--- src/rtl/core_pkg.sv ---
`default_nettype none
// +------------------------------------------------------------------------+
// | Module   : core_pkg                                                     |
// | Purpose  : Shared constants and types for the single-cycle MIPS core:   |
// |            opcode/funct codes, status and state enums, end marker and   |
// |            signed-overflow helpers.                                     |
// | Revision : 1.0  initial release                                         |
// +------------------------------------------------------------------------+
package core_pkg;

  localparam logic [5:0] OP_RTYPE = 6'h00;
  localparam logic [5:0] OP_J     = 6'h02;
  localparam logic [5:0] OP_JAL   = 6'h03;
  localparam logic [5:0] OP_BEQ   = 6'h04;
  localparam logic [5:0] OP_BNE   = 6'h05;
  localparam logic [5:0] OP_ADDI  = 6'h08;
  localparam logic [5:0] OP_LW    = 6'h23;
  localparam logic [5:0] OP_SW    = 6'h2B;

  localparam logic [5:0] FN_SLL   = 6'h00;
  localparam logic [5:0] FN_SRL   = 6'h02;
  localparam logic [5:0] FN_JR    = 6'h08;
  localparam logic [5:0] FN_ADD   = 6'h20;
  localparam logic [5:0] FN_SUB   = 6'h22;
  localparam logic [5:0] FN_AND   = 6'h24;
  localparam logic [5:0] FN_OR    = 6'h25;
  localparam logic [5:0] FN_SLT   = 6'h2A;

  localparam logic [31:0] C_END_MARKER = 32'hFFFF_FFFF;

  typedef enum logic [1:0] {
    R_TYPE        = 2'd0,
    I_TYPE        = 2'd1,
    MIPS_OVERFLOW = 2'd2,
    MIPS_END      = 2'd3
  } status_e;

  typedef enum logic [0:0] {
    ST_RUN  = 1'b0,
    ST_HALT = 1'b1
  } state_e;

  // Signed overflow of a + b = r: operands agree in sign, result does not.
  function automatic logic add_ovf(input logic [31:0] a, input logic [31:0] b,
                                   input logic [31:0] r);
    return (a[31] == b[31]) && (r[31] != a[31]);
  endfunction

  // Signed overflow of a - b = r: operands differ in sign, result flips from a.
  function automatic logic sub_ovf(input logic [31:0] a, input logic [31:0] b,
                                   input logic [31:0] r);
    return (a[31] != b[31]) && (r[31] != a[31]);
  endfunction

endpackage
`default_nettype wire

--- src/rtl/core_if.sv ---
`default_nettype none
// +------------------------------------------------------------------------+
// | Module   : core_if                                                      |
// | Purpose  : Memory/status bus between the core and its environment.      |
// |            Names are from the core's point of view.                     |
// |   o_i_addr/i_i_inst           instruction fetch (combinational)        |
// |   o_d_wen/o_d_addr/o_d_wdata  data-memory store/address                |
// |   i_d_rdata                   load data (combinational)                |
// |   o_status/o_status_valid     per-instruction status                   |
// | Modports : master (core side), slave (memory/environment side)          |
// | Revision : 1.0  initial release                                         |
// +------------------------------------------------------------------------+
interface core_if;
  import core_pkg::*;

  logic [31:0] o_i_addr;
  logic [31:0] i_i_inst;
  logic        o_d_wen;
  logic [31:0] o_d_addr;
  logic [31:0] o_d_wdata;
  logic [31:0] i_d_rdata;
  status_e     o_status;
  logic        o_status_valid;

  modport master (
    output o_i_addr, o_d_wen, o_d_addr, o_d_wdata, o_status, o_status_valid,
    input  i_i_inst, i_d_rdata
  );

  modport slave (
    input  o_i_addr, o_d_wen, o_d_addr, o_d_wdata, o_status, o_status_valid,
    output i_i_inst, i_d_rdata
  );

endinterface
`default_nettype wire

--- src/rtl/core_regfile.sv ---
`default_nettype none
// +------------------------------------------------------------------------+
// | Module   : core_regfile                                                 |
// | Purpose  : 32 x 32-bit register file, two combinational read ports and  |
// |            one synchronous write port. $0 reads 0, writes to it dropped.|
// |            Synchronous active-high reset clears every register.         |
// | Ports    : i_clk, i_rst, i_raddr_a/o_rdata_a, i_raddr_b/o_rdata_b,      |
// |            i_wen, i_waddr, i_wdata                                      |
// | Revision : 1.0  initial release                                         |
// +------------------------------------------------------------------------+
module core_regfile (
  input  wire logic        i_clk,
  input  wire logic        i_rst,
  input  wire logic [4:0]  i_raddr_a,
  output logic      [31:0] o_rdata_a,
  input  wire logic [4:0]  i_raddr_b,
  output logic      [31:0] o_rdata_b,
  input  wire logic        i_wen,
  input  wire logic [4:0]  i_waddr,
  input  wire logic [31:0] i_wdata
);

  logic [31:0] r_regs [32];

  always_ff @(posedge i_clk) begin
    if (i_rst) begin
      for (int i = 0; i < 32; i++) r_regs[i] <= '0;
    end else if (i_wen && (i_waddr != 5'd0)) begin
      r_regs[i_waddr] <= i_wdata;
    end
  end

  assign o_rdata_a = (i_raddr_a == 5'd0) ? 32'd0 : r_regs[i_raddr_a];
  assign o_rdata_b = (i_raddr_b == 5'd0) ? 32'd0 : r_regs[i_raddr_b];

endmodule
`default_nettype wire

--- src/rtl/core.sv ---
`default_nettype none
// +------------------------------------------------------------------------+
// | Module   : core                                                         |
// | Purpose  : Single-cycle 32-bit MIPS-subset core. Fetch, decode, execute |
// |            and commit one instruction per clock; RUN/HALT control.      |
// | Ports    : i_clk, i_rst (sync, active-high), bus (core_if.master)       |
// | Config   : CORE_OVERFLOW_TRAP_EN - signed overflow on add/sub/addi      |
// |            drops the write, reports MIPS_OVERFLOW and halts.            |
// | Revision : 1.0  initial release                                         |
// +------------------------------------------------------------------------+
module core
  import core_pkg::*;
(
  input  wire logic i_clk,
  input  wire logic i_rst,
  core_if.master    bus
);

  logic [31:0] r_pc;
  state_e      r_state;

  logic [31:0] w_inst;
  logic [5:0]  w_op, w_funct;
  logic [4:0]  w_rs, w_rt, w_rd, w_shamt;
  logic [31:0] w_sext, w_pc_plus4, w_rs_val, w_rt_val;
  logic [31:0] w_add, w_sub, w_addi;

  logic [31:0] w_next_pc;
  state_e      w_next_state;
  logic        w_rf_wen;
  logic [4:0]  w_rf_waddr;
  logic [31:0] w_rf_wdata;
  logic        w_d_wen;
  logic [31:0] w_d_addr, w_d_wdata;
  status_e     w_status;
`ifdef CORE_OVERFLOW_TRAP_EN
  logic        w_trap;
`endif

  assign w_inst     = bus.i_i_inst;
  assign w_op       = w_inst[31:26];
  assign w_rs       = w_inst[25:21];
  assign w_rt       = w_inst[20:16];
  assign w_rd       = w_inst[15:11];
  assign w_shamt    = w_inst[10:6];
  assign w_funct    = w_inst[5:0];
  assign w_sext     = {{16{w_inst[15]}}, w_inst[15:0]};
  assign w_pc_plus4 = r_pc + 32'd4;
  assign w_add      = w_rs_val + w_rt_val;
  assign w_sub      = w_rs_val - w_rt_val;
  assign w_addi     = w_rs_val + w_sext;

  core_regfile u_regfile (
    .i_clk     (i_clk),
    .i_rst     (i_rst),
    .i_raddr_a (w_rs),
    .o_rdata_a (w_rs_val),
    .i_raddr_b (w_rt),
    .o_rdata_b (w_rt_val),
    .i_wen     (w_rf_wen),
    .i_waddr   (w_rf_waddr),
    .i_wdata   (w_rf_wdata)
  );

  always_ff @(posedge i_clk) begin
    if (i_rst) begin
      r_pc    <= '0;
      r_state <= ST_RUN;
    end else begin
      r_pc    <= w_next_pc;
      r_state <= w_next_state;
    end
  end

  always_comb begin
    w_next_pc    = r_pc;
    w_next_state = r_state;
    w_rf_wen     = 1'b0;
    w_rf_waddr   = w_rd;
    w_rf_wdata   = '0;
    w_d_wen      = 1'b0;
    w_d_addr     = '0;
    w_d_wdata    = '0;
    w_status     = I_TYPE;
`ifdef CORE_OVERFLOW_TRAP_EN
    w_trap       = 1'b0;
`endif

    if (r_state == ST_RUN) begin
      w_next_pc = w_pc_plus4;
      if (w_inst == C_END_MARKER) begin
        w_status     = MIPS_END;
        w_next_pc    = r_pc;
        w_next_state = ST_HALT;
      end else begin
        case (w_op)
          OP_RTYPE: begin
            w_status = R_TYPE;
            case (w_funct)
              FN_ADD: begin
                w_rf_wen   = 1'b1;
                w_rf_wdata = w_add;
`ifdef CORE_OVERFLOW_TRAP_EN
                w_trap     = add_ovf(w_rs_val, w_rt_val, w_add);
`endif
              end
              FN_SUB: begin
                w_rf_wen   = 1'b1;
                w_rf_wdata = w_sub;
`ifdef CORE_OVERFLOW_TRAP_EN
                w_trap     = sub_ovf(w_rs_val, w_rt_val, w_sub);
`endif
              end
              FN_AND: begin w_rf_wen = 1'b1; w_rf_wdata = w_rs_val & w_rt_val; end
              FN_OR:  begin w_rf_wen = 1'b1; w_rf_wdata = w_rs_val | w_rt_val; end
              FN_SLT: begin
                w_rf_wen   = 1'b1;
                w_rf_wdata = {31'd0, $signed(w_rs_val) < $signed(w_rt_val)};
              end
              FN_SLL: begin w_rf_wen = 1'b1; w_rf_wdata = w_rt_val << w_shamt; end
              FN_SRL: begin w_rf_wen = 1'b1; w_rf_wdata = w_rt_val >> w_shamt; end
              FN_JR:  w_next_pc = w_rs_val;
              default: w_status = I_TYPE;  // unknown funct: no-op
            endcase
          end
          OP_ADDI: begin
            w_rf_wen   = 1'b1;
            w_rf_waddr = w_rt;
            w_rf_wdata = w_addi;
`ifdef CORE_OVERFLOW_TRAP_EN
            w_trap     = add_ovf(w_rs_val, w_sext, w_addi);
`endif
          end
          OP_LW: begin
            w_d_addr   = w_addi;
            w_rf_wen   = 1'b1;
            w_rf_waddr = w_rt;
            w_rf_wdata = bus.i_d_rdata;
          end
          OP_SW: begin
            w_d_addr  = w_addi;
            w_d_wen   = 1'b1;
            w_d_wdata = w_rt_val;
          end
          OP_BEQ: if (w_rs_val == w_rt_val) w_next_pc = w_pc_plus4 + {w_sext[29:0], 2'b00};
          OP_BNE: if (w_rs_val != w_rt_val) w_next_pc = w_pc_plus4 + {w_sext[29:0], 2'b00};
          OP_J:   w_next_pc = {w_pc_plus4[31:28], w_inst[25:0], 2'b00};
          OP_JAL: begin
            w_next_pc  = {w_pc_plus4[31:28], w_inst[25:0], 2'b00};
            w_rf_wen   = 1'b1;
            w_rf_waddr = 5'd31;
            w_rf_wdata = w_pc_plus4;
          end
          default: ;  // unknown opcode: no-op, reported as I_TYPE
        endcase
`ifdef CORE_OVERFLOW_TRAP_EN
        if (w_trap) begin
          w_rf_wen     = 1'b0;
          w_status     = MIPS_OVERFLOW;
          w_next_pc    = r_pc;
          w_next_state = ST_HALT;
        end
`endif
      end
    end
  end

  assign bus.o_i_addr       = r_pc;
  assign bus.o_d_wen        = w_d_wen && !i_rst;
  assign bus.o_d_addr       = w_d_addr;
  assign bus.o_d_wdata      = w_d_wdata;
  assign bus.o_status       = w_status;
  assign bus.o_status_valid = (r_state == ST_RUN) && !i_rst;

endmodule
`default_nettype wire

--- src/flat_wrapper.sv ---
// flat-port wrapper written by rule: the top's interface ports become plain ports
module core_flat import core_pkg::*;
  (i_clk, i_rst, bus_o_i_addr, bus_o_d_wen, bus_o_d_addr, bus_o_d_wdata, bus_o_status, bus_o_status_valid, bus_i_i_inst, bus_i_d_rdata);
  core_if bus_i ();
  input  wire logic i_clk;
  input  wire logic i_rst;
  output wire logic [$bits(bus_i.o_i_addr)-1:0] bus_o_i_addr;
  output wire logic [$bits(bus_i.o_d_wen)-1:0] bus_o_d_wen;
  output wire logic [$bits(bus_i.o_d_addr)-1:0] bus_o_d_addr;
  output wire logic [$bits(bus_i.o_d_wdata)-1:0] bus_o_d_wdata;
  output wire logic [$bits(bus_i.o_status)-1:0] bus_o_status;
  output wire logic [$bits(bus_i.o_status_valid)-1:0] bus_o_status_valid;
  input wire logic [$bits(bus_i.i_i_inst)-1:0] bus_i_i_inst;
  input wire logic [$bits(bus_i.i_d_rdata)-1:0] bus_i_d_rdata;
  assign bus_o_i_addr = bus_i.o_i_addr;
  assign bus_o_d_wen = bus_i.o_d_wen;
  assign bus_o_d_addr = bus_i.o_d_addr;
  assign bus_o_d_wdata = bus_i.o_d_wdata;
  assign bus_o_status = bus_i.o_status;
  assign bus_o_status_valid = bus_i.o_status_valid;
  assign bus_i.i_i_inst = bus_i_i_inst;
  assign bus_i.i_d_rdata = bus_i_d_rdata;
  core u_core (.i_clk(i_clk), .i_rst(i_rst), .bus(bus_i));
endmodule
--- config.mk ---
export PLATFORM = ihp-sg13g2
export DESIGN_NAME = core_flat
export DESIGN_NICKNAME = d
export VERILOG_FILES = /design/src/rtl/core_pkg.sv /design/src/rtl/core_if.sv /design/src/rtl/core_regfile.sv /design/src/rtl/core.sv /design/src/flat_wrapper.sv
export SDC_FILE = /design/constraint.sdc
export NUM_CORES = 2
export LEC_CHECK = 0
export BUFFER_PORTS_ARGS = -buffer_cell sg13g2_buf_4
export CAP_MARGIN = 30
export CORE_MARGIN = 17
export CORE_UTILIZATION = 60
export CTS_CLUSTER_SIZE = 5
export DETAILED_ROUTE_END_ITERATION = 10
export GPL_ROUTABILITY_DRIVEN = 0
export PLACE_DENSITY = 0.79
export SKIP_CTS_REPAIR_TIMING = 1
export SLEW_MARGIN = 25
export SYNTH_ARGS = -nofsm -noshare
export SYNTH_HDL_FRONTEND = slang
export SYNTH_SLANG_ARGS = --single-unit
export TNS_END_PERCENT = 30
--- constraint.sdc ---
create_clock -name i_clk -period 8.97 [get_ports i_clk]
set_clock_uncertainty 0.05 [all_clocks]
set_input_delay 2.691 -clock i_clk [delete_from_list [all_inputs] [get_ports i_clk]]
set_output_delay 2.691 -clock i_clk [all_outputs]
set_load 0.005 [all_outputs]
* After elaboration in Yosys (flattened, before gate mapping)
Memory sizes are Yosys's and may differ from the RTL's.
Index checks and enable logic that the tools add are counted.
** Cells by class
- Div/mod/pow operators :: 0
- Bitwise logic cells :: 4
- Add/sub/neg operators :: 5
- Multipliers :: 0
- $lt $le $gt $ge :: 1
- Equality and inequality tests :: 17
- Mux-type cells :: 40
- Reduce and logical (&&, ||, !) cells :: 17
- Shifts and indexed selects :: 2
** Operator list (count)
- $mux W32 :: 14
- $pmux W32 S4 :: 2
- $pmux W32 S7 :: 1
- $add A32 B32 Y32 :: 3
- $eq A6 B6 Y1 const B :: 7
- $add A32 B3 Y32 const B :: 1
- $and A32 B32 Y32 :: 1
- $eq A32 B32 Y1 :: 1
- $eq A32 B32 Y1 const B :: 1
- $lt A32 B32 Y1 :: 1
- $ne A32 B32 Y1 :: 1
- $or A32 B32 Y32 :: 1
- $reduce_or A32 Y1 :: 1
- $shl A32 B5 Y32 :: 1
- $shr A32 B5 Y32 :: 1
- $sub A32 B32 Y32 :: 1
- $eq A6 B2 Y1 const B :: 3
- $mux W1 :: 15
- $mux W5 :: 3
- $eq A6 B3 Y1 const B :: 2
- $eq A6 B4 Y1 const B :: 2
- $logic_not A6 Y1 :: 2
- $logic_not A5 Y1 :: 2
- $pmux W5 S2 :: 1
- 11 further kinds :: 18
** Storage, ports and cells
- Bits in read-only memories :: 0
- Flip-flop bits (word level) :: 33
- Output and inout bits :: 100
- Memories :: 1
- Latch bits :: 0
- Memory bits (writable) :: 1024
** Memory list
- u_core.u_regfile.r_regs :: depth 32, width 32, read ports 2, clocked after Yosys merged registers in 0, wr ports 32, line core_regfile.sv:23 : logic [31:0] r_regs [32];

* Logic depth before layout (Yosys ltp)
- Depth in word-level cells :: 12
- Mapped depth :: 32

* Hierarchy
From an unflattened synthesis, not the netlist that was laid out.
** Second synthesis, totals
- Cells, all modules :: 8328
- Area, all modules :: 139382.2 um2
** Modules (own cells, without submodules)
- core_regfile :: area each 112586.6 um2, sequential area each 48596.9 um2, times used 1, cells an instance 5753
- core :: area each 26795.6 um2, sequential area each 1616.6 um2, times used 1, cells an instance 2575

* Least setup slack after synthesis
OpenSTA, ideal clock, no wires.
- Kind :: input to output
- Start :: input bus_i_i_inst[21]
- End :: output bus_o_d_addr[26]
- Slack :: 0.895 ns
- Required time :: 6.229 ns
- Data arrival time :: 5.334 ns
- Cell stages on the path :: 26
- Cell sequence :: buf_16 -> buf_16 -> buf_16 -> buf_8 -> mux2_1 -> mux4_1 -> a22oi_1 -> nand3_1 -> buf_2 -> a22oi_1 -> o21ai_1 -> a21o_1 -> buf_4 -> a221oi_1 -> a221oi_1 -> buf_4 -> a221oi_1 -> buf_4 -> a21o_2 -> buf_8 -> nand4_1 -> buf_4 -> a221oi_1 -> a21oi_2 -> xnor2_1 -> and2_1
** On the way
- Cells in the longest elaborated chain, start to end :: 6
- Elaborated cells between the ends (all ways) :: 8
** RTL lines
- start: declaration :: line flat_wrapper.sv:13 : input wire logic [$bits(bus_i.i_i_inst)-1:0] bus_i_i_inst;
- $mem_v2 Z32 W32 / $logic_not A5 Y1 (equally long branches)
- $mux W32 :: line core_regfile.sv:33 : assign o_rdata_a = (i_raddr_a == 5'd0) ? 32'd0 : r_regs[i_raddr_a];
- $add A32 B32 Y32 :: line core.sv:51 : assign w_addi = w_rs_val + w_sext;
- $mux W32 :: line core.sv:96 : case (w_op)
- $mux W32 (*) :: line core.sv:91 : if (w_inst == C_END_MARKER) begin
- $mux W32 (*) :: line core.sv:89 : if (r_state == ST_RUN) begin
- end: declaration :: line flat_wrapper.sv:9 : output wire logic [$bits(bus_i.o_d_addr)-1:0] bus_o_d_addr;
Every way passes the cells marked *; elsewhere a longest branch is shown, timed or not.

* Worst setup path in the final report
- Start :: input bus_i_i_inst[21]
- End :: output bus_o_d_addr[29]
Same word-level chain as after synthesis.

==> results.md <==
- WL final: 402,000 um
- R2R cell count: 22
- Hold_ws: 0.2610 ns
- DRT iter0 DRCs: 8,650
- Post-Syn Area: 135,000 um2
- Power Density: 87.72 nW/um2
- Initial Util: 0.6078
- Req. time, crit path: 6.23 ns
- Status: finished, violations left
- Critical R2R Launch: u_core.u_regfile.r_regs[30][3]$_SDFFCE_PN0P_
- DIE WIDTH: 508.3 um
- Seq/Total Area, Yosys: 0.3720
- Flop2flop setup slack: 3.95 ns
- Maximum clock frequency: 112.1 MHz
- WS Path Type: in -> out
- Ys Warns: 1
- Area contributors post-synth: dfrbpq_1 37%, mux4_1 11%, nand3b_1 8.9%
- Critical path's largest stage delay: 0.28 ns
- Detail Placement HPWL: 312,600 um
- Vias per cell: 7.715
- Area growth syn-to-layout: 13.34%
- Worst Setup Slack, final: 0.05021 ns
- CP delay by family, top: buffers and inverters
- Vias in the first global route: 67,100
- Worst min-delay path category: reg -> reg
- CP Cell Sequence: buf_8 -> buf_2 -> buf_2 -> buf_2 -> buf_4 -> buf_2 -> buf_1 -> mux4_1 -> mux4_1 -> nor2_1 -> a21oi_1 -> buf_2 -> and2_1 -> and3_1 -> and2_1 -> a21oi_1 -> o21ai_1 -> buf_1 -> nand2_1 -> a22oi_1 -> xnor2_1 -> nor2_2 -> buf_4
- CTS buffer count: 254
- Worst Hold Endpoint: u_core.u_regfile.r_regs[17][4]$_SDFFCE_PN0P_
- Number of port buffers: 165
- Share of layout cells above drive strength 1: 0.06365
- Post-route ant nets: 0
- Overflow after GRT: 0
- Final Slew Violations: 0
- CP arrival: 6.18 ns
- Core ar.: 222,100 um2
- Hold Startpoint: u_core.u_regfile.r_regs[17][4]$_SDFFCE_PN0P_
- Yosys top cell by area: dfrbpq_1
- Worst r2r dst: u_core.u_regfile.r_regs[25][20]$_SDFFCE_PN0P_
- DRC: 0
- VDD IR max: 3.052 mV
- Initial antenna violation count: 2
- Final setup viols: 0
- Boundary pin count: 166
- Final period util: 0.9944
- DR WL/cell: 42.93 um
- Row count: 124
- Max-fanout violation count: 1
- DRT Pass-1 Iters: 5
- CP Capture Type: primary output
- Relative max-transition margin: 0.6227
- Failing checks: fanout limit
- Layout Utilization: 0.6889
- Via count: 72,240
- Count leader, synth: o21ai_1
- Clock Latency Late Sink: 0.45 ns
- Cell depth of the worst setup path: 23
- Buffer and inverter count on the worst path: 10
- Hold Path Depth: 2
- Synth cell types: 42
- Crit start category: primary input
- CTS sink cnt: 1,025
- GRT Util Overall: 0.1930
- Die ar.: 258,400 um2
- Max cap viols: 0
- Tap cells: 0
- Synthesized instance count: 7,795
- Fin. Hold Viols: 0
- CTS root buffer: buf_16
- Flops & latches, synth: 1,025
- Crit path time final: 8.920 ns
- Worst path slowest cell: a21oi_1
- Lkg Pwr: 5381 nW
- Die Ht: 508.3 um
- Nets: 9,419
- Post-route cell area: 153,000 um2
- N_diodes: 0
- Dpl ws: -0.1358 ns
- Largest net degree at the start of global routing: 17
- Clock Tree Buf Depth: 4
- First-pass GRT wire length: 567,700 um
- Syn Area/Cell: 17.32 um2
- H-tree lvl count: 5
- Most used cell, CP: buf_2
- Ys flop type: dfrbpq_1
- Clk slew on worst S/H paths: 0.02 ns
- CTS tree: done
- Placed cell areas: 140,600 um2
- CP max FO: 8
- Post-synth top area share: 0.3720
- Synth cell count leaders: 1,251 x o21ai_1, 1,025 x dfrbpq_1, 949 x nand3b_1
- Slew @ Worst Pin: 0.9461 ns
- Final Power: 13.42 mW
[how the worst max path moves through the flow]
| stage | from | end | slack, ns |
|---|---|---|---|
| after floorplan | bus_i_i_inst[21] | bus_o_d_addr[26] | 0.89 |
| after global placement | bus_i_i_inst[21] | bus_o_d_addr[27] | -0.07 |
| after detailed placement | bus_i_i_inst[21] | bus_o_d_addr[19] | -0.14 |
| after CTS | bus_i_i_inst[21] | bus_o_d_addr[19] | -0.14 |
| after global routing | bus_i_i_inst[21] | bus_o_d_addr[28] | -0.02 |
| final | bus_i_i_inst[21] | bus_o_d_addr[29] | 0.05 |
[cell families (layout without fill, tap and decap cells)]
family	count (synthesis)	in the layout	share of synthesized area
buffers and inverters	1259	1804	0.1057
AO/OA/AOI/OAI	1883	1883	0.1373
XOR/XNOR	161	161	0.01731
flip-flops	1025	1025	0.3720
AND/OR/NAND/NOR	2640	2640	0.1987
multiplexers	826	826	0.1689
other	1	1025	0.00005377
[state kept, by name (all words and copies together), names as in the netlist]
register,count
u_core.bus.o_i_addr,32
u_core.r_state,1
u_core.u_regfile.r_regs,992
[worst reg2reg max path, stage delays in order (launching register included)]
cell and delay [ns]:
dfrbpq_1 0.20, mux4_1 0.20, mux2_1 0.12, a221oi_1 0.26, nand3_1 0.32, buf_4 0.16
buf_1 0.20, xor2_1 0.22, nor2_2 0.16, a221oi_1 0.36, or3_2 0.28, and4_1 0.24
a221oi_1 0.11, nor3_1 0.41, or2_1 0.20, a22oi_1 0.06, a21oi_1 0.10, xor2_1 0.11
a221oi_1 0.33, buf_2 0.28, buf_1 0.20, buf_1 0.21, o21ai_1 0.11
[stage by stage]
stage | setup TNS, ns | cells
after global placement | -0.2844 | 9085
after detailed placement | -0.5970 | 9085
after CTS | -0.5954 | 9352
after floorplan | 0 | 8819
after global routing | -0.05589 | 9364
final | 0 | 9364
[placed cells by master, fill, tap and decap left out, types with 4 or more instances in the layout]
cell      count
a21o_1       91
a21oi_1     238
a21oi_2       5
a221oi_1    153
a22oi_1     143
and2_1      117
and3_1       38
and4_1       27
buf_1      1143
buf_16      269
buf_2        76
buf_4       178
buf_8        13
dfrbpq_1   1025
inv_1       118
inv_2         7
mux2_1      435
mux4_1      391
nand2_1     356
nand2_2       4
nand2b_1    126
nand3_1     112
nand3b_1    949
nand4_1      37
nor2_1      501
nor2_2        6
nor2b_1      81
nor3_1       86
nor3_2        9
nor4_1       70
nor4_2       18
o21ai_1    1251
or2_1        45
or3_1        20
or4_1        29
tiehi      1025
xnor2_1     124
xor2_1       37
[cell type report]
type,instances,area (um2)
Fill cell,9831,69070
Sequential cell,1025,50210
Multi-Input combinational cell,5510,70560
Timing Repair Buffer,1412,11970
Tie cell,1025,7439
Inverter,125,693.1
Clock buffer,267,12110
[power breakdown]
group / internal, mW / total [mW] / switching [mW]
Sequential: 6.20 / 6.21 / 0.00329
Clock: 4.31 / 6.10 / 1.79
Combinational: 0.490 / 1.11 / 0.618
Total: 11.0 / 13.4 / 2.41
[layer usage]
layer | vias up | routed length [um] | GRT usage
Metal2 | 34220 | 167300 | 0.4375
Metal1 | 31490 | - | -
Metal3 | 6037 | 170100 | 0.2956
Metal5 | - | 5678 | 0.005870
Metal4 | 491 | 58890 | 0.05019
Note: power is estimated with default switching activity, not from simulation.
